## src/rtl/pwm_cmd_rx_pkg.sv

```systemverilog
// Shared definitions for the PWM command receiver.
//   FRAME_LEN   : bits per serial command frame (dir, speed[3:0], parity)
//   rx_state_t  : receiver FSM state encoding
//   parity_ok() : even-parity check over a whole frame
package pwm_cmd_rx_pkg;

    localparam int unsigned FRAME_LEN = 6;
    localparam int unsigned CNT_W     = 3;

    typedef logic [1:0] rx_state_t;

    localparam rx_state_t StIdle  = 2'd0;
    localparam rx_state_t StRecv  = 2'd1;
    localparam rx_state_t StCheck = 2'd2;

    // Even parity: the XOR of every bit in the frame, parity bit included, is 0.
    function automatic logic parity_ok(input logic [FRAME_LEN-1:0] frame);
        return ~(^frame);
    endfunction

endpackage

```

## src/rtl/pwm_cmd_rx_sync_edge.sv

```systemverilog
// N-stage synchroniser with a one-cycle rising-edge pulse on the synced value.
//   clk  : system clock
//   rst  : synchronous reset, active-high (clears every stage)
//   d    : asynchronous input
//   rise : one-cycle pulse when the synced value goes 0 -> 1
module pwm_cmd_rx_sync_edge #(
    parameter int unsigned STAGES = 2
) (
    input  logic clk,
    input  logic rst,
    input  logic d,
    output logic rise
);

    logic [STAGES-1:0] sync_q;
    logic              prev_q;

    always_ff @(posedge clk) begin
        if (rst) begin
            sync_q <= '0;
            prev_q <= 1'b0;
        end else begin
            sync_q <= {sync_q[STAGES-2:0], d};
            prev_q <= sync_q[STAGES-1];
        end
    end

    assign rise = sync_q[STAGES-1] & ~prev_q;

endmodule

```

## src/rtl/pwm_cmd_rx.sv

```systemverilog
// Serial command front-end for the sine-PWM phase driver.
// Synchronises the async freq/f_en lines, deframes 6-bit commands (dir, speed[3:0], even
// parity, MSB first), and ramps the applied speed/direction toward the accepted target.
//   clk   : system clock
//   rst   : synchronous reset, active-high
//   en    : block enable; receiver, timeout and ramp divider hold while low
//   freq  : serial data (async), sampled on a rising f_en
//   f_en  : serial bit strobe (async)
//   speed : applied (ramped) speed
//   dir   : applied direction
//   upd   : one-cycle pulse when speed or dir changed
//   err   : one-cycle pulse on parity error or mid-frame timeout
//   busy  : frame in progress or applied value not yet at target
module pwm_cmd_rx
    import pwm_cmd_rx_pkg::*;
#(
    parameter int unsigned BITS        = 4,
    parameter int unsigned SYNC_STAGES = 2,
    parameter int unsigned TIMEOUT     = 4096,
    parameter int unsigned RAMP_DIV    = 16384
) (
    input  logic            clk,
    input  logic            rst,
    input  logic            en,
    input  logic            freq,
    input  logic            f_en,
    output logic [BITS-1:0] speed,
    output logic            dir,
    output logic            upd,
    output logic            err,
    output logic            busy
);

    localparam int unsigned TMO_W = (TIMEOUT > 2) ? $clog2(TIMEOUT) : 1;
    localparam int unsigned DIV_W = (RAMP_DIV > 2) ? $clog2(RAMP_DIV) : 1;

    localparam logic [TMO_W-1:0] TMO_LAST = TMO_W'(TIMEOUT - 1);
    localparam logic [DIV_W-1:0] DIV_LAST = DIV_W'(RAMP_DIV - 1);
    localparam logic [BITS-1:0]  SPD_MAX  = {BITS{1'b1}};
    localparam logic [CNT_W-1:0] CNT_LAST = CNT_W'(FRAME_LEN - 1);

    // Synchronisers
    logic                   fen_rise;
    logic [SYNC_STAGES-1:0] freq_sync_q;
    logic                   freq_s;

    pwm_cmd_rx_sync_edge #(
        .STAGES (SYNC_STAGES)
    ) u_fen_sync (
        .clk  (clk),
        .rst  (rst),
        .d    (f_en),
        .rise (fen_rise)
    );

    // freq uses the same depth as f_en so the sampled bit lines up with the strobe edge.
    always_ff @(posedge clk) begin
        if (rst) begin
            freq_sync_q <= '0;
        end else begin
            freq_sync_q <= {freq_sync_q[SYNC_STAGES-2:0], freq};
        end
    end

    assign freq_s = freq_sync_q[SYNC_STAGES-1];

    // State
    rx_state_t              state_q, state_d;
    logic [CNT_W-1:0]       cnt_q, cnt_d;
    logic [FRAME_LEN-1:0]   shift_q, shift_d;
    logic [TMO_W-1:0]       tmo_q, tmo_d;
    logic [DIV_W-1:0]       div_q, div_d;
    logic [BITS-1:0]        tgt_speed_q, tgt_speed_d;
    logic                   tgt_dir_q, tgt_dir_d;
    logic [BITS-1:0]        speed_q, speed_d;
    logic                   dir_q, dir_d;
    logic                   upd_q, upd_d;
    logic                   err_q, err_d;
    logic                   tick;

    always_comb begin
        state_d     = state_q;
        cnt_d       = cnt_q;
        shift_d     = shift_q;
        tmo_d       = tmo_q;
        div_d       = div_q;
        tgt_speed_d = tgt_speed_q;
        tgt_dir_d   = tgt_dir_q;
        speed_d     = speed_q;
        dir_d       = dir_q;
        upd_d       = 1'b0;
        err_d       = 1'b0;
        tick        = 1'b0;

        if (en) begin
            // Receiver
            unique case (state_q)
                StIdle: begin
                    if (fen_rise) begin
                        shift_d = {shift_q[FRAME_LEN-2:0], freq_s};
                        cnt_d   = CNT_W'(1);
                        tmo_d   = '0;
                        state_d = StRecv;
                    end
                end
                StRecv: begin
                    if (fen_rise) begin
                        shift_d = {shift_q[FRAME_LEN-2:0], freq_s};
                        cnt_d   = cnt_q + CNT_W'(1);
                        tmo_d   = '0;
                        if (cnt_q == CNT_LAST) begin
                            state_d = StCheck;
                        end
                    end else if (tmo_q == TMO_LAST) begin
                        state_d = StIdle;
                        cnt_d   = '0;
                        tmo_d   = '0;
                        err_d   = 1'b1;
                    end else begin
                        tmo_d = tmo_q + TMO_W'(1);
                    end
                end
                StCheck: begin
                    // Any bit event landing in this cycle is dropped by design.
                    if (parity_ok(shift_q)) begin
                        tgt_dir_d   = shift_q[FRAME_LEN-1];
                        tgt_speed_d = BITS'(shift_q[FRAME_LEN-2:1]);
                    end else begin
                        err_d = 1'b1;
                    end
                    cnt_d   = '0;
                    state_d = StIdle;
                end
                default: begin
                    state_d = StIdle;
                    cnt_d   = '0;
                    tmo_d   = '0;
                end
            endcase

            // Ramp divider and single-step ramp
            tick  = (div_q == DIV_LAST);
            div_d = tick ? '0 : div_q + DIV_W'(1);

            if (tick) begin
                if (tgt_dir_q == dir_q) begin
                    if (speed_q < tgt_speed_q && speed_q != SPD_MAX) begin
                        speed_d = speed_q + BITS'(1);
                        upd_d   = 1'b1;
                    end else if (speed_q > tgt_speed_q && speed_q != '0) begin
                        speed_d = speed_q - BITS'(1);
                        upd_d   = 1'b1;
                    end
                end else if (speed_q != '0) begin
                    // Reversal: spin down to zero before flipping direction.
                    speed_d = speed_q - BITS'(1);
                    upd_d   = 1'b1;
                end else begin
                    dir_d = ~dir_q;
                    upd_d = 1'b1;
                end
            end
        end
    end

    always_ff @(posedge clk) begin
        if (rst) begin
            state_q     <= StIdle;
            cnt_q       <= '0;
            shift_q     <= '0;
            tmo_q       <= '0;
            div_q       <= '0;
            tgt_speed_q <= '0;
            tgt_dir_q   <= 1'b0;
            speed_q     <= '0;
            dir_q       <= 1'b0;
            upd_q       <= 1'b0;
            err_q       <= 1'b0;
        end else begin
            state_q     <= state_d;
            cnt_q       <= cnt_d;
            shift_q     <= shift_d;
            tmo_q       <= tmo_d;
            div_q       <= div_d;
            tgt_speed_q <= tgt_speed_d;
            tgt_dir_q   <= tgt_dir_d;
            speed_q     <= speed_d;
            dir_q       <= dir_d;
            upd_q       <= upd_d;
            err_q       <= err_d;
        end
    end

    assign speed = speed_q;
    assign dir   = dir_q;
    assign upd   = upd_q;
    assign err   = err_q;
    assign busy  = (state_q != StIdle) || (speed_q != tgt_speed_q) || (dir_q != tgt_dir_q);

endmodule

```

## config.mk

```make
export PLATFORM = asap7
export DESIGN_NAME = pwm_cmd_rx
export DESIGN_NICKNAME = d
export VERILOG_FILES = /design/src/rtl/pwm_cmd_rx_pkg.sv /design/src/rtl/pwm_cmd_rx_sync_edge.sv /design/src/rtl/pwm_cmd_rx.sv
export SDC_FILE = /design/constraint.sdc
export NUM_CORES = 1
export LEC_CHECK = 0
export ABC_AREA = 1
export BUFFER_PORTS_ARGS = -buffer_cell BUFx2_ASAP7_75t_R
export CORE_ASPECT_RATIO = 0.7
export CORE_UTILIZATION = 33
export CORNER = BC
export DETAILED_ROUTE_END_ITERATION = 8
export HOLD_SLACK_MARGIN = 6.0
export PLACE_DENSITY_LB_ADDON = 0.1
export SLEW_MARGIN = 20
export SYNTH_ARGS = -nofsm -noshare
export SYNTH_HDL_FRONTEND = slang
export SYNTH_SLANG_ARGS = --single-unit
```

## constraint.sdc

```tcl
# times in ps, capacitances in fF
create_clock -name clk -period 385 [get_ports clk]
set_clock_uncertainty 5 [all_clocks]
set_input_delay 38.5 -clock clk [delete_from_list [all_inputs] [get_ports clk]]
set_output_delay 38.5 -clock clk [all_outputs]
set_load 5 [all_outputs]
```

# --- Yosys cells after proc, flatten, opt, wreduce, memory -nomap -nowiden ---
# Index checks and enable logic that the tools add are counted.
totals:
  mem_bits_rw: 0
  romBits: 0
  memories: 0
  output_inout_bits: 8
  ff_bits: 54
  latchBits: 0
op_classes:
  n_addsub: 5
  eq_ne: 13
  n_reduce_logical: 19
  n_mul: 0
  mux: 25
  bitwise_logic: 9
  div: 0
  magnitude_cmp: 2
  shifts: 0
ops:
  columns: ["cell", "count"]
  rows:
  - ["$mux W12", 3]
  - ["$pmux W12 S3", 1]
  - ["$mux W4", 4]
  - ["$add A14 B1 Y14 const B", 1]
  - ["$eq A14 B14 Y1 const B", 1]
  - ["$mux W14", 1]
  - ["$add A12 B1 Y12 const B", 1]
  - ["$eq A12 B12 Y1 const B", 1]
  - ["$reduce_and A3 Y1", 4]
  - ["$reduce_and A4 Y1", 3]
  - ["$mux W3", 3]
  - ["$mux W2", 4]
  - ["$not A1 Y1", 8]
  - ["$mux W1", 6]
  - ["$ne A3 B3 Y1 const B", 2]
  - ["$pmux W3 S2", 1]
  - ["$reduce_xor A6 Y1", 1]
  - ["$add A4 B1 Y4 const B", 1]
  - ["$gt A4 B4 Y1", 1]
  - ["$lt A4 B4 Y1", 1]
  - ["$ne A4 B4 Y1", 1]
  - ["$ne A4 B4 Y1 const B", 1]
  - ["$pmux W2 S2", 1]
  - ["$reduce_bool A2 Y1", 2]
  - ["17 further kinds", 20]

# --- Depth between registers and ports, before layout ---
# Gate-level depths: netlist of run 1.
logic_depth:
  ltp_word: 5
  mapped_depth: 9
  depth_no_buf: 9

# --- Hierarchy ---
# Synthesis of run 1 repeated with hierarchy kept, for this count alone.
unflattened:
  cells_unflattened: 381
  area_unflattened_um2: 48.464
modules_own_cells:
  columns: ["module", "cells_per_inst", "area_each_um2", "instances", "seq_area_each_um2"]
  rows:
  - ["pwm_cmd_rx", 372, 47.152, 1, 14.872]
  - ["pwm_cmd_rx_sync_edge", 9, 1.312, 1, 0.875]

# --- Worst setup path after synthesis of run 1 ---
# OpenSTA, ideal clock, no wires.
synth_timing:
  kind: "reg2out"
  startpoint: "reg speed_q[0] (netlist: speed[0])"
  endpoint: "out busy"
  slack_ps: 191.1
  stages_incl_launch_ff: 7
  arrival_time_ps: 150.4
  cell_sequence: "DFFHQNx1 -> INVx2 -> NOR2x1 -> OR3x1 -> NOR2x1 -> AND2x2 -> NAND2x1"
synth_via:
  elab_chain_len: 3
synth_lines:
  columns: ["item", "line", "rtl"]
  rows:
  - ["from (decl)", "pwm_cmd_rx.sv:75", "logic [BITS-1:0] speed_q, speed_d;"]
  - ["from (signal assigned)", "pwm_cmd_rx.sv:187", "speed_q <= speed_d;"]
  - ["$ne A4 B4 Y1", "pwm_cmd_rx.sv:198", "assign busy = (state_q != StIdle) || (speed_q != tgt_speed_q) || (dir_q != tgt_dir_q);"]
  - ["$logic_or A1 B1 Y1 (2 in series)", "pwm_cmd_rx.sv:198", null]
  - ["to (decl)", "pwm_cmd_rx.sv:31", "output logic busy"]
# No other way between the ends.

# --- Final worst setup path of run 1 ---
# Same ends and word-level chain as after synthesis.

==> results of run 1 <==
==> layout make-up <==
type,instances,area (um^2)
flip-flops and latches,54,15.7
clock buffers,7,1.18
well taps,70,2.04
multi-input cells,226,24.7
clock inverters,1,0.102
fillers,621,82.5
inverters,59,2.78
repair buffers,15,1.11
==> routing by layer <==
metal  up-vias  share of wire  global-route usage
M1        1114              -                   -
M5           0          0.020              0.0104
M2        1405           0.56               0.146
M6           0              0                   0
M7           -              0                   0
M3          63           0.38              0.0748
M4          15          0.041              0.0149
==> worst register-to-register path, stage delays in order, from the launching register on <==
cell and delay [ps]:
DFFHQNx1 59, NOR2x2 22, NAND3x2 21, NOR3x2 19, NAND3x2 24, NOR2x2 19
AO21x1 20, NOR2x1 8
==> timing repair <==
item,CTS,global route
setup buffers,0,0
hold buffers,2,0
endpoints found under the hold margin,2,0
==> metrics by stage <==
| step | hold slack (ps) | cell area [um^2] | setup slack (ps) |
|---|---|---|---|
| after floorplan | 27.8 | 44.0 | 191 |
| after global placement | 31.0 | 46.2 | 172 |
| after global routing | 7.70 | 47.6 | 122 |
| final | 9.60 | 47.6 | 132 |
| after detailed placement | 28.5 | 46.2 | 166 |
| after CTS | 8.80 | 47.6 | 128 |
==> sequential cells by signal, summed over array words and instances (netlist names), 2 cells and up <==
signal / flops
div_q: 14
tmo_q: 12
shift_q: 6
speed: 4
tgt_speed_q: 4
cnt_q: 3
freq_sync_q: 2
state_q: 2
u_fen_sync.sync_q: 2
==> cells in the final DEF, fill, tap and decap left out, drive strengths merged, types with 2 or more instances in the layout <==
| cell type | count |
|---|---|
| AND2 | 20 |
| AND3 | 23 |
| AO21 | 15 |
| AOI21 | 22 |
| AOI211 | 3 |
| BUF | 22 |
| DFFHQN | 54 |
| INV | 60 |
| NAND2 | 38 |
| NAND3 | 10 |
| NOR2 | 44 |
| NOR3 | 7 |
| OA21 | 4 |
| OA211 | 7 |
| OAI21 | 14 |
| OR2 | 2 |
| XOR2 | 13 |
==> power by group <==
group / switching, mW / internal (mW)
clock: 0.0739 / 0.0857
sequential: 0.00810 / 0.219
combinational: 0.0478 / 0.0279
total: 0.130 / 0.332
==> logic make-up (layout without fill, tap and decap cells) <==
family | count (synthesis) | after routing
simple gates | 147 | 147
compound gates | 65 | 65
xor+xnor | 14 | 14
flops | 54 | 54
buf+inv | 67 | 82
==> synth_stat cells (3+ instances only) <==
library cell / number
DFFHQNx1: 54
INVx1: 51
NOR2x1: 39
NAND2x1: 36
AND3x1: 22
AOI21x1: 22
AND2x2: 19
AO21x1: 15
OAI21x1: 14
XOR2x2: 11
NAND3x1: 8
OA211x2: 7
BUFx2: 5
NOR2x2: 5
NOR3x1: 5
INVx2: 4
OA21x2: 4
AOI211x1: 3
==> path summary, 6_finish.rpt <==
path | endpoint | start | slack (ps)
hold reg to reg | freq_sync_q[1] | freq_sync_q[0] | 30
hold / removal | freq_sync_q[0] | freq | 10
setup reg to reg | div_q[11] | div_q[0] | 181
setup / recovery | busy | speed[0] | 132
==> flow_summary.json, run 1 <==
{
  "placed_cells": 422,
  "drtPass1Iterations": 4,
  "worstPathMaxFanout": 4,
  "critPathTopFamily": "simple AND/OR/NAND/NOR gates",
  "cts_tree": "done",
  "worst_path_max_delay_cell": "DFFHQNx1",
  "leakage_nw": 29.1,
  "wl_m3_um": 267,
  "wl_per_cell_um": 1.63,
  "core_um2": 130,
  "synth_area_per_cell_um2": 0.127,
  "tightestPinTransition_ps": 85.7,
  "cap_violations": 0,
  "vias": 2597,
  "path_cells": "INVx2 -> NOR2x1 -> OR3x1 -> NOR2x1 -> AND2x2 -> NAND2x1 -> BUFx2",
  "wl_m4_um": 29,
  "final_util": 0.366,
  "status": "completed",
  "arrival_ps": 210,
  "place_congestion": 0.549,
  "vias_per_cell": 6.01,
  "min_period_ps": 253,
  "path_buf_inv": 2,
  "syn-cell-area_um2": 44.0,
  "hold_violations": 0,
  "critPathMaxStageDelay_ps": 53,
  "wirelength_um": 702,
  "grt_pass1_wl_mm": 1.17,
  "cts_resized": 0,
  "finalSetupViolCount": 0,
  "hpwl_um": 544,
  "ys_warn_count": 1,
  "ff2ff_path_depth": 7,
  "synth_comb_area_leader": "simple AND/OR/NAND/NOR gates",
  "insertion_delay_ps": 45,
  "async_reset_ff_frac": 0,
  "hp-class": "input port to register",
  "grt_pass1_vias": 2409,
  "power.total_mw": 0.462,
  "vdd_drop_max_mv": 2.54,
  "synth_xor_area_frac": 0.0517,
  "crit_required_ps": 342,
  "max_clock_freq_ghz": 3.95,
  "instances_no_fill": 432,
  "min_path_cells": 3,
  "portBuffers": 12,
  "ys.flop_type": "DFFHQNx1",
  "synthAdderAreaFrac": 0,
  "yosysTopAreaCellShare": 0.358,
  "netlist_instances": 347,
  "worstSetupPathType": "register to output port",
  "syn-num-nets": 352,
  "drt-m2-wl_um": 391,
  "antenna_left": 0,
  "layout-drive-gt1-share": 0.243,
  "rsz0062_at_grt": "no",
  "synth_area_leader_cell": "DFFHQNx1",
  "cp_num_cells": 7,
  "insertedDiodeCount": 0,
  "synth-simple-area-share": 0.344,
  "start_util": 0.338,
  "period_share": 0.658,
  "drc": 0,
  "power_density_nw_per_um2": 9700,
  "relSlewSlack": 0.732,
  "nets": 366,
  "path_common_cell": "NOR2x1",
  "first_iter_violations": 41,
  "gr-total-overflow": 0,
  "synthTopCellsByArea": "DFFHQNx1, NOR2x1, NAND2x1",
  "synth-seq-cells": 54,
  "pin_count": 13,
  "syn2layout_area_growth_pct": 8.32,
  "grt_max_degree": 21,
  "die-area_um2": 184,
  "ctsLongestPathBuffers": 2,
  "h-tree-depth": 2,
  "final_max_slew_viol_count": 0,
  "root_buffer": "BUFx4",
  "cts_sinks": 54,
  "path_clk_slew_ps": 23,
  "rows": 35,
  "fp.dieW_um": 15.8,
  "cp-end-kind": "output port",
  "fin_setup_tns_ps": 0,
  "worstSetupStartpointType": "register",
  "ys_seq_area_frac": 0.358,
  "cts_buffers": 5,
  "die_h_um": 11.7,
  "ys_types": 33,
  "synth-compound-area-share": 0.165,
  "globalRouteTotalUtil": 0.0497
}
Note: power is estimated with default switching activity, not from simulation.
==> run 2: changes to the inputs <==
==> constraint.sdc (replaced) <==
# times in ps, capacitances in fF
create_clock -name clk -period 210 [get_ports clk]
set_clock_uncertainty 5 [all_clocks]
set_input_delay 21 -clock clk [delete_from_list [all_inputs] [get_ports clk]]
set_output_delay 21 -clock clk [all_outputs]
set_load 5 [all_outputs]
==> run 2 against run 1 <==
Against the previous run:
- the run now ends with setup timing unresolved
- total power increased by 69%
- hold slack better by 4.4 ps
- core utilization rose by 1.6 points
==> flow_summary.json, run 2 (synthesized netlist as in run 1, its figures left out) <==
{
  "ff2ff_path_depth": 9,
  "cts_sinks": 54,
  "syn2layout_area_growth_pct": 13.1,
  "core_um2": 130,
  "insertedDiodeCount": 0,
  "largest-register": "div_q",
  "drtPass1Iterations": 2,
  "power.total_mw": 0.781,
  "nets": 393,
  "final_max_slew_viol_count": 0,
  "pin_count": 13,
  "vdd_drop_max_mv": 3.74,
  "arrival_ps": 195,
  "first_iter_violations": 36,
  "rows": 35,
  "largest_reg_flops": 14,
  "ctsLongestPathBuffers": 2,
  "cap_violations": 0,
  "die-area_um2": 184,
  "insertion_delay_ps": 47,
  "place_congestion": 0.524,
  "reg.largest.list": "div_q x14, tmo_q x12, shift_q x6",
  "vias_per_cell": 5.86,
  "tightestPinTransition_ps": 80.6,
  "critPathLaunch": "speed[1]",
  "hp-class": "input port to register",
  "cts_tree": "done",
  "portBuffers": 12,
  "power_density_nw_per_um2": 15700,
  "min_period_ps": 221,
  "drc": 0,
  "h-tree-depth": 2,
  "worstPathMaxFanout": 3,
  "globalRouteTotalUtil": 0.0515,
  "path_clk_slew_ps": 25,
  "multi_input_area_um2": 24.7,
  "vias": 2692,
  "die_h_um": 11.7,
  "period_share": 1.05,
  "hp-start": "freq",
  "final_util": 0.382,
  "rsz0062_at_grt": "yes",
  "wirelength_um": 737,
  "layout-drive-gt1-share": 0.306,
  "fin_setup_tns_ps": -10.6,
  "crit_required_ps": 184,
  "grt_pass1_vias": 2450,
  "drt-m2-wl_um": 408,
  "grt_pass1_wl_mm": 1.19,
  "antenna_left": 0,
  "wl_m4_um": 31,
  "max_clock_freq_ghz": 4.53,
  "worst_slack_ps": -10.6,
  "worstSetupPathType": "register to output port",
  "seq_area_um2": 15.8,
  "min_path_cells": 5,
  "final_cell_mix": "INVx1, DFFHQNx1, NOR2x1, NAND2x1",
  "leakage_nw": 31.6,
  "cts_buffers": 5,
  "relSlewSlack": 0.748,
  "status": "finished, violations left",
  "wl_m3_um": 287,
  "hold_violations": 0,
  "failed_checks": "setup timing",
  "hpwl_um": 559,
  "gr-total-overflow": 0,
  "final.fill_count": 641,
  "finalSetupViolCount": 1,
  "worstSetupStartpointType": "register",
  "fp.dieW_um": 15.8,
  "grt_max_degree": 20,
  "root_buffer": "BUFx4",
  "start_util": 0.338,
  "worstReg2RegStart": "speed[2]",
  "cp-end-kind": "output port",
  "wl_per_cell_um": 1.61
}
==> run 2: cell count changes in the layout (fill, tap and decap cells not counted), moves of 3 or more <==
cell | before | now
BUFx3 | 1 | 21
BUFx2 | 14 | 21
DFFHQNx1 | 54 | 51
DFFHQNx2 | 0 | 3
==> run 2: final timing paths <==
| check | slack (ps) | endpoint |
|---|---|---|
| min reg2reg | 28 | u_fen_sync.sync_q[1] |
| min | 14 | freq_sync_q[0] |
| max | -11 | busy |
| max reg2reg | 8 | speed[1] |
==> run 2: worst max-delay path, stage by stage, from the launching register on <==
cell	delay, ps
DFFHQNx1	47
INVx3	11
NAND2x2	11
INVx1	6
OR3x1	20
NOR2x1	9
AND2x2	18
NAND2x1	7
BUFx3	17
==> run 2: timing repair <==
item | 4_1_cts | 5_1_grt
gates resized for setup | 5 | 0
endpoints found under the setup margin | 1 | 1
setup buffers | 8 | 0
hold buffers | 10 | 0
hold endpoints to repair | 7 | 0
pin swaps | 1 | 0
==> run 2: final cells by class <==
| class | count | area share |
|---|---|---|
| clock buffers | 5 | 0.0103 |
| flip-flops and latches | 54 | 0.318 |
| inverters | 59 | 0.0560 |
| clock inverters | 3 | 0.00997 |
| multi-input cells | 226 | 0.497 |
| well taps | 70 | 0.0411 |
| repair buffers | 42 | 0.0677 |
==> run 2: per-layer routing <==
metal  vias to the layer above  track usage  part of all wire
M5                           0      0.00789             0.014
M4                          18       0.0173             0.042
M1                        1167            -                 -
M6                           0            0                 0
M7                           -            0                 0
M3                          50       0.0795              0.39
M2                        1457        0.149              0.55
==> run 2: per-stage QoR <==
stage	cells	setup WS [ps]	hold slack, ps	cell area [um^2]
2_1_floorplan	347	18.2	18.2	44.0
3_3_place_gp	433	12.3	28.1	47.2
3_5_place_dp	433	13.7	28.1	47.2
4_1_cts	459	-10.8	13.5	49.7
5_1_grt	459	-17.8	12.6	49.7
6_report	459	-10.6	14.0	49.7
==> run 2: report_power, final <==
part           internal [mW]  switching [mW]
sequential             0.401          0.0110
combinational         0.0619          0.0938
clock                 0.0696           0.143
total                  0.533           0.248
==> run 3: changes to the inputs <==
--- a/config.mk
+++ b/config.mk
@@ -13,6 +13,7 @@
 export DETAILED_ROUTE_END_ITERATION = 8
 export HOLD_SLACK_MARGIN = 6.0
 export PLACE_DENSITY_LB_ADDON = 0.1
+export SETUP_SLACK_MARGIN = 2.0
 export SLEW_MARGIN = 20
 export SYNTH_ARGS = -nofsm -noshare
 export SYNTH_HDL_FRONTEND = slang
==> run 3 against run 2 <==
Against the previous run:
- clock power about the same
- clock-buffer cell count is the same
- fmax is essentially flat
- the run still ends with setup timing unresolved
- via count decreased by 0.22%
- global-route usage stayed put
- critical path depth stayed put
- critical path type unchanged
- hold slack about the same
==> flow_summary.json, run 3 (synthesized netlist as in run 1, its figures left out) <==
{
  "gr-total-overflow": 0,
  "syn2layout_area_growth_pct": 13.1,
  "whs_ps": 14.0,
  "period_share": 1.05,
  "worstPathMaxFanout": 3,
  "rows": 35,
  "power.total_mw": 0.781,
  "final.fill_count": 641,
  "start_util": 0.338,
  "cts_sinks": 54,
  "fp.dieW_um": 15.8,
  "grt_max_degree": 20,
  "nets": 393,
  "hpwl_um": 559,
  "path_clk_slew_ps": 25,
  "fin_setup_tns_ps": -10.6,
  "min_period_ps": 221,
  "cp-end-kind": "output port",
  "cts_tree": "done",
  "vias_per_cell": 5.85,
  "first_iter_violations": 26,
  "h-tree-depth": 2,
  "worstSetupPathType": "register to output port",
  "portBuffers": 12,
  "worstSetupStartpointType": "register",
  "leakage_nw": 31.5,
  "place_congestion": 0.524,
  "drc": 0,
  "antenna_left": 0,
  "drtPass1Iterations": 2,
  "worst_slack_ps": -10.6,
  "finalSetupViolCount": 1,
  "largest-register": "div_q",
  "arrival_ps": 195,
  "globalRouteTotalUtil": 0.0515,
  "power_density_nw_per_um2": 15700,
  "grt_pass1_vias": 2450,
  "tightestPinTransition_ps": 80.6,
  "largest_reg_flops": 14,
  "crit_required_ps": 184,
  "vdd_drop_max_mv": 3.74,
  "max_clock_freq_ghz": 4.53,
  "rsz0062_at_grt": "yes",
  "cap_violations": 0,
  "final_cell_mix": "INVx1, DFFHQNx1, NOR2x1, NAND2x1",
  "final_max_slew_viol_count": 0,
  "r2r_slack_ps": 10,
  "hold_violations": 0,
  "insertedDiodeCount": 0,
  "wl_per_cell_um": 1.61,
  "root_buffer": "BUFx4",
  "pin_count": 13,
  "status": "finished, violations left",
  "core_um2": 130,
  "grt_pass1_wl_mm": 1.19,
  "reg.largest.list": "div_q x14, tmo_q x12, shift_q x6",
  "die-area_um2": 184,
  "hp-class": "input port to register",
  "vias": 2686,
  "cts_buffers": 5,
  "failed_checks": "setup timing",
  "insertion_delay_ps": 47,
  "ctsLongestPathBuffers": 2,
  "relSlewSlack": 0.748,
  "wirelength_um": 737,
  "layout-drive-gt1-share": 0.306,
  "die_h_um": 11.7
}
==> run 3: cell counts in the layout (fill, tap and decap cells not counted) <==
No cell type changed its count.
==> run 3: final timing paths <==
check,start,endpoint,cells after the start
worst max-delay path,speed[1],busy,8
worst min-delay path,freq,freq_sync_q[0],5
worst max register to register,speed[2],speed[1],9
worst min register to register,u_fen_sync.sync_q[0],u_fen_sync.sync_q[1],1
==> run 3: timing repair <==
action | CTS | global route
hold buffers | 10 | 0
pin swaps | 1 | 1
setup buffers | 8 | 0
endpoints found under the setup margin | 1 | 2
gates resized for setup | 5 | 0
hold endpoints to repair | 7 | 0
==> run 3: area by class of cell <==
cell class	count	area (um^2)	area share
tap	70	2.04	0.0411
timing repair buffer	42	3.37	0.0677
clock inverter	3	0.496	0.00997
clock buffer	5	0.510	0.0103
multi-input combinational	226	24.7	0.497
sequential	54	15.8	0.318
inverter	59	2.78	0.0560
==> run 3: critical path: stages, from the launching register on <==
cell and delay (ps):
DFFHQNx1 47, INVx3 11, NAND2x2 11, INVx1 6
OR3x1 20, NOR2x1 9, AND2x2 18, NAND2x1 7
BUFx3 17
==> run 3: power by group <==
part           internal (mW)  leakage, nW  switching [mW]
sequential             0.401         9.01          0.0110
clock                 0.0696        0.605           0.144
combinational         0.0621         21.9          0.0938
total                  0.533         31.5           0.248
==> run 3: routing by layer <==
| layer | vias up | part of all wire | track usage | routed length (um) |
|---|---|---|---|---|
| M7 | - | 0 | 0 | 0 |
| M6 | 0 | 0 | 0 | 0 |
| M5 | 0 | 0.014 | 0.00789 | 10 |
| M4 | 18 | 0.042 | 0.0173 | 31 |
| M3 | 50 | 0.39 | 0.0795 | 286 |
| M2 | 1451 | 0.55 | 0.149 | 408 |
| M1 | 1167 | - | - | - |
==> run 3: metrics by stage <==
step | setup WS [ps] | instance area [um^2] | util | std cells
6_report | -10.6 | 49.7 | 0.382 | 459
3_3_place_gp | 12.3 | 47.2 | 0.362 | 433
2_1_floorplan | 18.2 | 44.0 | - | 347
3_5_place_dp | 13.7 | 47.2 | 0.362 | 433
4_1_cts | -10.8 | 49.7 | 0.382 | 459
5_1_grt | -17.8 | 49.7 | 0.382 | 459
